--- src/rtl/mult4x4_cmpx_ctrl.sv ---
// Controller for the 4x4 complex-multiplier datapath.
// Sequences four real products through the shared multiplier:
// re = xz - yw, im = xw + yz. It also runs a watchdog on the
// multiplier handshake.
module mult4x4_cmpx_ctrl #(
  parameter int unsigned WAIT_LIMIT = 64,
  parameter int unsigned CW         = 7
) (
  input  logic clk,
  input  logic rst,
  input  logic start,
  input  logic done4x4,
  output logic ldx,
  output logic ldy,
  output logic ldz,
  output logic ldw,
  output logic initR,
  output logic initI,
  output logic sel1,
  output logic sel2,
  output logic start4x4,
  output logic sel3,
  output logic sub,
  output logic ldR,
  output logic ldI,
  output logic busy,
  output logic done,
  output logic err
);

  typedef enum logic [2:0] {
    IDLE,
    LOAD,
    MSTART,
    MWAIT,
    ACC,
    FIN,
    ERR
  } state_t;

  localparam logic [CW-1:0] WD_LAST = CW'(WAIT_LIMIT - 1);

  state_t        state, state_nxt;
  logic [1:0]    k, k_nxt;
  logic [CW-1:0] wd, wd_nxt;
  logic          err_nxt;

  // State, product index, watchdog and sticky error registers
  always_ff @(posedge clk or negedge rst) begin
    if (!rst) begin
      state <= IDLE;
      k     <= '0;
      wd    <= '0;
      err   <= 1'b0;
    end else begin
      state <= state_nxt;
      k     <= k_nxt;
      wd    <= wd_nxt;
      err   <= err_nxt;
    end
  end

  // Next-state logic; wd==0 marks the MWAIT guard cycle where a stale done4x4 is ignored
  always_comb begin
    state_nxt = state;
    k_nxt     = k;
    wd_nxt    = wd;
    err_nxt   = err;
    unique case (state)
      IDLE: begin
        if (start) begin
          state_nxt = LOAD;
          err_nxt   = 1'b0;
        end
      end
      LOAD: begin
        k_nxt     = '0;
        state_nxt = MSTART;
      end
      MSTART: begin
        wd_nxt    = '0;
        state_nxt = MWAIT;
      end
      MWAIT: begin
        if ((wd != '0) && done4x4) begin
          state_nxt = ACC;
        end else if (wd == WD_LAST) begin
          state_nxt = ERR;
        end else begin
          wd_nxt = wd + CW'(1);
        end
      end
      ACC: begin
        if (k == 2'd3) begin
          state_nxt = FIN;
        end else begin
          k_nxt     = k + 2'd1;
          state_nxt = MSTART;
        end
      end
      FIN: begin
        state_nxt = IDLE;
      end
      ERR: begin
        err_nxt   = 1'b1;
        state_nxt = IDLE;
      end
      default: begin
        state_nxt = IDLE;
      end
    endcase
  end

  // Outputs are registered from the next state/k, so each one is valid in the cycle of the state it decodes
  always_ff @(posedge clk or negedge rst) begin
    if (!rst) begin
      ldx      <= 1'b0;
      ldy      <= 1'b0;
      ldz      <= 1'b0;
      ldw      <= 1'b0;
      initR    <= 1'b0;
      initI    <= 1'b0;
      sel1     <= 1'b0;
      sel2     <= 1'b0;
      start4x4 <= 1'b0;
      sel3     <= 1'b0;
      sub      <= 1'b0;
      ldR      <= 1'b0;
      ldI      <= 1'b0;
      busy     <= 1'b0;
      done     <= 1'b0;
    end else begin
      ldx      <= 1'b0;
      ldy      <= 1'b0;
      ldz      <= 1'b0;
      ldw      <= 1'b0;
      initR    <= 1'b0;
      initI    <= 1'b0;
      sel1     <= 1'b0;
      sel2     <= 1'b0;
      start4x4 <= 1'b0;
      sel3     <= 1'b0;
      sub      <= 1'b0;
      ldR      <= 1'b0;
      ldI      <= 1'b0;
      busy     <= (state_nxt != IDLE) && (state_nxt != ERR);
      done     <= 1'b0;
      unique case (state_nxt)
        LOAD: begin
          ldx   <= 1'b1;
          ldy   <= 1'b1;
          ldz   <= 1'b1;
          ldw   <= 1'b1;
          initR <= 1'b1;
          initI <= 1'b1;
        end
        MSTART, MWAIT, ACC: begin
          // k0: xz to re, k1: yw from re, k2: xw to im, k3: yz to im
          sel1     <= k_nxt[0];
          sel2     <= k_nxt[0] ^ k_nxt[1];
          sel3     <= ~k_nxt[1];
          sub      <= (k_nxt == 2'd1);
          start4x4 <= (state_nxt == MSTART);
          ldR      <= (state_nxt == ACC) && !k_nxt[1];
          ldI      <= (state_nxt == ACC) &&  k_nxt[1];
        end
        FIN: begin
          done <= 1'b1;
        end
        default: begin
        end
      endcase
    end
  end

endmodule

--- config.mk ---
export PLATFORM = ihp-sg13g2
export DESIGN_NAME = mult4x4_cmpx_ctrl
export DESIGN_NICKNAME = d
export VERILOG_FILES = /design/src/rtl/mult4x4_cmpx_ctrl.sv
export SDC_FILE = /design/constraint.sdc
export NUM_CORES = 1
export LEC_CHECK = 0
export BUFFER_PORTS_ARGS = -buffer_cell sg13g2_buf_1
export CAP_MARGIN = 20
export CORE_AREA = 22 22 103 122
export DETAILED_ROUTE_END_ITERATION = 8
export DIE_AREA = 0 0 125 144
export PLACE_DENSITY = 0.51
export SYNTH_ARGS = -nofsm -noshare
export SYNTH_HDL_FRONTEND = slang
export SYNTH_SLANG_ARGS = --single-unit
--- constraint.sdc ---
create_clock -name clk -period 1.59 [get_ports clk]
set_input_delay 0.318 -clock clk [delete_from_list [all_inputs] [get_ports clk]]
set_output_delay 0.318 -clock clk [all_outputs]
set_load 0.1 [all_outputs]
==> results of run 1 <==
[cell families after synthesis]
logic type / synth area share
AO/OA/AOI/OAI: 0.1275
XOR/XNOR: 0.01426
buffers and inverters: 0.06684
flip-flops: 0.5535
multiplexers: 0.01872
AND/OR/NAND/NOR: 0.2193
[through the flow]
step	std cells	area [um^2]	utilization
2_1_floorplan	118	2036	-
3_3_place_gp	136	2132	0.2690
3_5_place_dp	136	2132	0.2690
4_1_cts	142	2210	0.2788
5_1_grt	142	2210	0.2788
6_report	142	2210	0.2788
[area by class of cell]
cell class                 count  area (um^2)
inverter                       8        43.55
multi-input combinational     79        772.9
timing repair buffer          26        188.7
sequential                    23         1127
fill                         552         5715
clock buffer                   5        72.58
clock inverter                 1        5.443
[routing by layer]
| metal | part of all wire | global-route usage | vias to the layer above |
|---|---|---|---|
| Metal1 | - | - | 470 |
| Metal2 | 0.56 | 0.07908 | 399 |
| Metal3 | 0.42 | 0.04279 | 12 |
| Metal4 | 0.021 | 0 | 0 |
| Metal5 | 0 | 0 | - |
[worst paths after layout]
kind | start | to | slack, ps | cells past startpoint
setup / recovery | wd[2]$_DFFE_PN0P_ | sel2$_DFF_PN0_ | 400 | 5
hold / removal | err$_DFFE_PN0P_ | err$_DFFE_PN0P_ | 300 | 2
setup reg to reg | wd[2]$_DFFE_PN0P_ | sel2$_DFF_PN0_ | 400 | 5
hold reg to reg | err$_DFFE_PN0P_ | err$_DFFE_PN0P_ | 300 | 2
max in group asynchronous | rst | wd[4]$_DFFE_PN0P_ | 930 | 2
min in group asynchronous | rst | initI$_DFF_PN0_ | 340 | 1
[worst reg2reg max path, delay by kind of cell, from the launching register on]
kind | cells | stage delay [ps]
compound gates | 1 | 220
flops | 1 | 240
simple gates | 4 | 590
[layout by cell type (no fill, tap or decap), types with 3 or more instances in the layout]
| master | Yosys | layout |
|---|---|---|
| dfrbpq_1 | 23 | 23 |
| inv_1 | 8 | 9 |
| buf_1 | 5 | 26 |
| nor2_1 | 10 | 10 |
| nand2b_1 | 5 | 5 |
| nand3_1 | 3 | 3 |
| nor4_1 | 4 | 4 |
| nor3_1 | 3 | 3 |
| a21oi_1 | 11 | 11 |
| buf_4 | 0 | 5 |
| nand2_1 | 13 | 13 |
| o21ai_1 | 10 | 10 |
[where the power goes]
part / switching [mW] / internal [mW]
clock: 0.125 / 0.118
combinational: 0.724 / 0.245
sequential: 0.0917 / 1.05
total: 0.941 / 1.42
==> flow_summary.toml, run 1 <==
[critical_path]
cp.arrival_ps = 1250
cp_cell_sequence = "nand4_1 > nor3_2 > nor3_2 > a221oi_1 > nor2_1"
cp_top_family = "simple AND/OR/NAND/NOR gates"
crit_path_start_kind = "register"
critPathMaxFanout = 6
path_class = "register to register"
crit_path_end_kind = "register"
cpPeakStageDelay_ps = 240
critPathBufInv = 0
crit_path_top_delay_cell = "dfrbpq_1"
cp_common_cell = "nor3_2"
worstPathRequired_ps = 1650

[yosys]
synth.most_common_cell = "dfrbpq_1"
syn_area_per_cell_um2 = 17.25
yosysTopAreaCellShare = 0.5535
synth_commonest_cells = "dfrbpq_1 (23), nand2_1 (13), a21oi_1 (11)"
synth_area_leaders = "dfrbpq_1 (55%), a21oi_1 (4.9%), nand2_1 (4.6%), o21ai_1 (4.5%), nor2_1 (3.6%)"
synth_seq_cells = 23
syn-num-nets = 122
ys_seq_area_frac = 0.5535
synthCells = 118
syn_area_um2 = 2036
netlist-cell-type-count = 28
synth_top_area_cell = "dfrbpq_1"
ys.flop_type = "dfrbpq_1"
ys_warn_count = 1

[cts]
cts_setup_buffers = 0
cts_tree = "done"
root_buffer = "buf_4"
cts_max_level = 2
clockBufferDepth = 2
numCtsBuffers = 5
cts.hold.buffers_added = 0
clk_latency_ps = 190
cts_resized = 0
clk_pin_slew_ps = 50
cts_num_sinks = 23

[floorplanning]
fp.dieW_um = 125
nWellTaps = 0
num_rows = 26
io_pins = 20
fp.dieArea_um2 = 18000
fp.coreArea_um2 = 7925
die_h_um = 144
start_util = 0.2569

[status]
status = "complete, no violations"

[cells_and_area]
largest_register = "wd"
area_growth_pct = 8.556
top_regs = "wd x7, state x3, k x2"
diodes = 0
nNetsFinal = 147
largest_reg_flops = 7
drive_gt1_frac = 0.07746

[timing]
worst_pin_slew_ps = 426.7
fin_skew_ps = 7.974
max_freq_mhz = 841.2
min_period_ps = 1189
layout_setup_ws_ps = 401.2
finalCritPeriodShare = 0.7477
rsz0062_at_grt = "no"
setup_viol = 0
drv_fanout = 0
hold_ws_ps = 304.3
drv_slew = 0
hold_violations = 0
fin_tns_setup_ps = 0
max_slew_margin = 0.8298

[drt]
drtIter0Drc = 19
drt-vias-per-instance = 6.204
metal3WireLength_um = 1473
metal2Wirelength_um = 1999
wl_per_cell_um = 24.98
vias = 881
finalWirelength_um = 3547
ant_nets = 0
drt_first_pass_iters = 4
wl_metal4_um = 74
drc = 0

[placed_design]
hpwl_um = 2827
port_buffers = 19
gp_congestion = 0.5466
pre_cts_slack_ps = 427.0

[grt]
grt_pass1_wl_um = 5868
grt_max_degree = 9
antenna_found_initial = 0
grt.overflow.total = 0
grt_use_total = 0.02942
grt_pass1_vias = 914

[power]
ir_drop_mv = 3.579
total_power_mw = 2.357
power_leakage_nw = 361.7
power-per-cell-area_nw_per_um2 = 1067

[flow_run]
cap_violations = 0

[worst_hold_path]
hold_class = "register to register"
(Power assumes the default switching activity.)
==> run 2, diff against run 1 <==
==> constraint.sdc (replaced) <==
create_clock -name clk -period 1.2 [get_ports clk]
set_input_delay 0.24 -clock clk [delete_from_list [all_inputs] [get_ports clk]]
set_output_delay 0.24 -clock clk [all_outputs]
set_load 0.1 [all_outputs]
==> run 2 against run 1 <==
- clock skew decreased by 3.9 ps
- final cell count increased by 8.5%
- hold slack got worse by 71 ps
- critical path type unchanged
- sequential power increased by 32%
- combinational power increased by 35%
- setup slack got worse by 320 ps
- clock-buffer cell count unchanged
- die area unchanged
- register-to-register slack got worse by 320 ps
- global-route usage decreased by 0.13 points
- highest routed layer unchanged
- maximum frequency increased by 6.1%
- largest power group unchanged
==> flow_summary.toml, run 2 (synthesized netlist as in run 1, its figures left out) <==
[status]
status = "complete, no violations"

[cts]
cts_max_level = 2
cts_num_sinks = 23
clk_latency_ps = 190
root_buffer = "buf_4"
clockBufferDepth = 2
cts_tree = "done"
numCtsBuffers = 5
clk_pin_slew_ps = 40

[cells_and_area]
layout_commonest_cell = "buf_1"
largest_register = "wd"
area_growth_pct = 13.90
diodes = 0
nNetsFinal = 159
stdcell_count = 154
top_regs = "wd x7, state x3, k x2"
n_fill_cell = 534
largest_reg_flops = 7
mostFrequentLayoutCells = "buf_1 (26), dfrbpq_1 (23), nand2_1 (13)"
drive_gt1_frac = 0.1494

[placed_design]
hpwl_um = 2735
pre_cts_slack_ps = 53.78
port_buffers = 19
gp_congestion = 0.5442
placedCellCount = 143

[grt]
grt.overflow.total = 0
grt_pass1_vias = 929
antenna_found_initial = 0
grt_pass1_wl_um = 5702
grt_use_total = 0.02813
grt_max_degree = 9

[power]
total_power_mw = 3.140
intPower_mw = 1.916
power_switching_mw = 1.224
swShare = 0.3897
clkPwrFrac = 0.102
combPwrFrac = 0.418
ir_drop_mv = 6.350
power-per-cell-area_nw_per_um2 = 1354
power_leakage_nw = 358.1
seqPwrFrac = 0.480

[timing]
drv_fanout = 0
fin_skew_ps = 4.085
worst_pin_slew_ps = 430.5
fin_tns_setup_ps = 0
min_period_ps = 1120
max_slew_margin = 0.8283
drv_slew = 0
hold_ws_ps = 233.3
setup_viol = 0
layout_setup_ws_ps = 80.09
finalCritPeriodShare = 0.9333
hold_violations = 0
max_freq_mhz = 892.9

[critical_path]
critPathMaxFanout = 6
crit_path_start_kind = "register"
worstPathRequired_ps = 1250
cp_cell_sequence = "nor4_1 > a21oi_2 > nor3_2 > a221oi_1 > buf_2 > nor3_1"
cpPeakStageDelay_ps = 220
critPathBufInv = 1
crit_path_end_kind = "register"
cp.arrival_ps = 1170
path_class = "register to register"
cp_top_family = "simple AND/OR/NAND/NOR gates"
crit_path_top_delay_cell = "dfrbpq_1"

[floorplanning]
num_rows = 26
start_util = 0.2569
fp.dieW_um = 125
nWellTaps = 0
die_h_um = 144
fp.coreArea_um2 = 7925
fp.dieArea_um2 = 18000
io_pins = 20

[drt]
drt-vias-per-instance = 5.903
drtIter0Drc = 27
drc = 0
vias = 909
wl_per_cell_um = 22.79
finalWirelength_um = 3509
drt_first_pass_iters = 4
ant_nets = 0

[worst_hold_path]
hold_class = "primary input to register"

[flow_run]
cap_violations = 0
[run 2: power by group through the flow]
stage / clock network, mW / registers (mW) / logic, mW
4_1_cts: 0.335 / 1.51 / 1.30
3_5_place_dp: 0 / 1.52 / 1.30
3_3_place_gp: 0 / 1.52 / 1.29
5_1_grt: 0.353 / 1.53 / 1.42
2_1_floorplan: 0 / 1.84 / 0.776
6_report: 0.319 / 1.51 / 1.31
[run 2: metrics by stage]
step / area [um^2] / util
2_1_floorplan: 2036 / -
3_3_place_gp: 2203 / 0.2779
3_5_place_dp: 2203 / 0.2779
4_1_cts: 2281 / 0.2878
5_1_grt: 2319 / 0.2926
6_report: 2319 / 0.2926
[run 2: path summary, 6_finish.rpt]
path | from | to | slack [ps] | depth (start not counted)
worst max-delay path | wd[2]$_DFFE_PN0P_ | sub$_DFF_PN0_ | 80 | 6
worst min-delay path | start | initI$_DFF_PN0_ | 230 | 3
worst max register to register | wd[2]$_DFFE_PN0P_ | sub$_DFF_PN0_ | 80 | 6
worst min register to register | err$_DFFE_PN0P_ | err$_DFFE_PN0P_ | 310 | 2
max in group asynchronous | rst | ldI$_DFF_PN0_ | 590 | 2
min in group asynchronous | rst | done$_DFF_PN0_ | 340 | 1
[run 2: area by class of cell]
type	count	area, um^2	share of cell area
clock buffers	5	72.58	0.03130
clock inverters	1	5.443	0.002347
repair buffers	38	297.6	0.1283
flip-flops and latches	23	1127	0.4859
inverters	8	43.55	0.01878
multi-input cells	79	772.9	0.3333
[run 2: worst reg2reg max path: cells and delay by family (launching register included)]
family | cells | stage delay, ps
AND/OR/NAND/NOR | 3 | 440
buffers and inverters | 1 | 120
flip-flops | 1 | 220
AO/OA/AOI/OAI | 2 | 200
[run 2: repair_timing]
| action | CTS | global route |
|---|---|---|
| endpoints found under the setup margin | 0 | 9 |
| gates resized for setup | 0 | 0 |
| hold buffers | 0 | 0 |
| hold endpoints to repair | 0 | 0 |
| setup buffers | 0 | 5 |
[run 2: per-layer routing]
metal | part of all wire | vias up | wire (um) | GRT usage
Metal1 | - | 489 | - | -
Metal2 | 0.55 | 412 | 1944 | 0.06983
Metal3 | 0.43 | 8 | 1524 | 0.04536
Metal4 | 0.011 | 0 | 40 | 0
Metal5 | 0 | - | 0 | 0
==> run 3, diff against run 2 <==
--- a/config.mk
+++ b/config.mk
@@ -7,10 +7,12 @@
 export LEC_CHECK = 0
 export BUFFER_PORTS_ARGS = -buffer_cell sg13g2_buf_1
 export CAP_MARGIN = 20
-export CORE_AREA = 22 22 103 122
+export CELL_PAD_IN_SITES_DETAIL_PLACEMENT = 0
+export CELL_PAD_IN_SITES_GLOBAL_PLACEMENT = 1
+export CORE_AREA = 22 22 89 105
 export DETAILED_ROUTE_END_ITERATION = 8
-export DIE_AREA = 0 0 125 144
-export PLACE_DENSITY = 0.51
+export DIE_AREA = 0 0 111 127
+export PLACE_DENSITY = 0.82
 export SYNTH_ARGS = -nofsm -noshare
 export SYNTH_HDL_FRONTEND = slang
 export SYNTH_SLANG_ARGS = --single-unit
==> constraint.sdc (replaced) <==
create_clock -name clk -period 0.9 [get_ports clk]
set_input_delay 0.18 -clock clk [delete_from_list [all_inputs] [get_ports clk]]
set_output_delay 0.18 -clock clk [all_outputs]
set_load 0.1 [all_outputs]
==> run 3 against run 2 <==
- the flow now finishes with violations (setup timing)
- clock-buffer cell count grew 1
- final cell count increased by 20%
- maximum frequency grew 2.2%
- total power is 53% higher
- sequential cell count is the same
- critical path depth rose by 1
- critical endpoint unchanged
- largest cell class unchanged
==> flow_summary.toml, run 3 (synthesized netlist as in run 1, its figures left out) <==
[timing]
rsz0062_at_grt = "yes"
drv_slew = 0
drv_fanout = 0
finalCritPeriodShare = 1.218
layout_setup_ws_ps = -195.8
setup_viol = 15
worst_pin_slew_ps = 221.9
hold_violations = 0
min_period_ps = 1096
max_slew_margin = 0.9115
fin_skew_ps = 7.475
max_freq_mhz = 912.6

[cells_and_area]
largest_reg_flops = 7
utilization = 0.5255
top_regs = "wd x7, state x3, k x2"
diodes = 0
mostFrequentLayoutCells = "buf_1 (39), buf_4 (22), dfrbpq_1 (15)"
nNetsFinal = 189
layout_commonest_cell = "buf_1"
largest_register = "wd"
drive_gt1_frac = 0.3622
fin_area_um2 = 2783
area_growth_pct = 36.72

[placed_design]
pre_cts_slack_ps = -171.1
postPlaceCellArea_um2 = 2527
port_buffers = 19
hpwl_um = 3121
gp_congestion = 0.5489

[power]
ir_drop_mv = 7.211
seqPwrFrac = 0.415
power_leakage_nw = 171.6
intPower_mw = 2.953
power_switching_mw = 1.861
clkPwrFrac = 0.094
combPwrFrac = 0.491
power-per-cell-area_nw_per_um2 = 1730
swShare = 0.3866

[status]
violations = "setup timing"
status = "finished with violations"

[grt]
grt_use_total = 0.04297
grt_max_degree = 9
use_metal3 = 0.06240
busiest_layer = "Metal2"
grt_pass1_vias = 1066
grt_pass1_wl_um = 6595
grt.overflow.total = 0
metal2_usage = 0.1137
gr-usage-metal4 = 0.003138
antenna_found_initial = 0

[critical_path]
r2r-end = "sub$_DFF_PN0_"
critPathMaxFanout = 5
cp-startpoint = "wd[0]$_DFFE_PN0P_"
reg2reg_slack_ps = -200
crit_path_start_kind = "register"
cp.arrival_ps = 1160
crit_path_end_kind = "register"
reg2reg_depth = 7
worstReg2RegStart = "wd[0]$_DFFE_PN0P_"
path_class = "register to register"
worstPathRequired_ps = 960
crit_end = "sub$_DFF_PN0_"

[cts]
numCtsBuffers = 5
cts_tree = "done"
clockBufferDepth = 2
cts_num_sinks = 23
cts_max_level = 2
root_buffer = "buf_4"
clk_pin_slew_ps = 50
clk_latency_ps = 190

[floorplanning]
fp.dieArea_um2 = 14100
io_pins = 20
fp.dieW_um = 111
num_rows = 21
die_h_um = 127
fp.coreArea_um2 = 5296
nWellTaps = 0
start_util = 0.3844

[drt]
drc = 0
vias = 1070
drt-vias-per-instance = 5.784
drt_first_pass_iters = 4
finalWirelength_um = 4234
wl_per_cell_um = 22.89
ant_nets = 0
drtIter0Drc = 56

[worst_hold_path]
hold_class = "primary input to register"

[flow_run]
cap_violations = 0
==> run 3: per-layer routing <==
metal	up-vias	wire length [um]
Metal1	553	-
Metal4	0	124
Metal2	492	2412
Metal5	-	0
Metal3	25	1696
==> run 3: worst min path at each step <==
stage / startpoint / endpoint / cells after the start
after global placement: err$_DFFE_PN0P_ / err$_DFFE_PN0P_ / 2
after global routing: start / initI$_DFF_PN0_ / 3
after floorplan: rst / busy$_DFF_PN0_ / 0
final: start / initI$_DFF_PN0_ / 3
after CTS: start / initI$_DFF_PN0_ / 3
after detailed placement: err$_DFFE_PN0P_ / err$_DFFE_PN0P_ / 2
==> run 3: through the flow <==
stage               power (mW)  hold slack, ps  cells  TNS, ps
floorplan                3.541           277.0    118   -699.5
global placement         4.034           297.2    170   -912.0
detailed placement       4.103           297.9    170    -1555
CTS                      4.715           166.9    184    -1618
global route             5.039           172.5    185    -3192
finish                   4.815           166.3    185    -2121
==> run 3: critical path, cell delays in order (launching register included) <==
cell	delay, ps
dfrbpq_2	200
nor3_1	150
a21oi_2	110
buf_2	100
nor3_2	130
a221oi_1	80
buf_2	140
nor3_2	70
==> run 3: final cells by class <==
class / count / area (um^2)
Clock buffer: 6 / 79.83
Inverter: 8 / 45.36
Timing Repair Buffer: 68 / 640.5
Sequential cell: 23 / 1141
Fill cell: 313 / 2513
Clock inverter: 1 / 5.443
Multi-Input combinational cell: 79 / 870.9
==> run 3: power groups by stage <==
stage | combinational (mW) | sequential, mW | clock, mW
floorplan | 1.06 | 2.48 | 0
finish | 2.36 | 2.00 | 0.450
global route | 2.52 | 2.03 | 0.493
global placement | 2.04 | 1.99 | 0
detailed placement | 2.09 | 2.01 | 0
CTS | 2.26 | 2.00 | 0.462
==> run 3: what timing repair did <==
action / 4_1_cts / 5_1_grt
setup endpoints to repair: 17 / 19
endpoints found under the hold margin: 0 / 0
resized for setup: 11 / 15
cloned: 0 / 0
pin swaps: 8 / 9
setup buffers: 7 / 4
hold buffers: 0 / 0
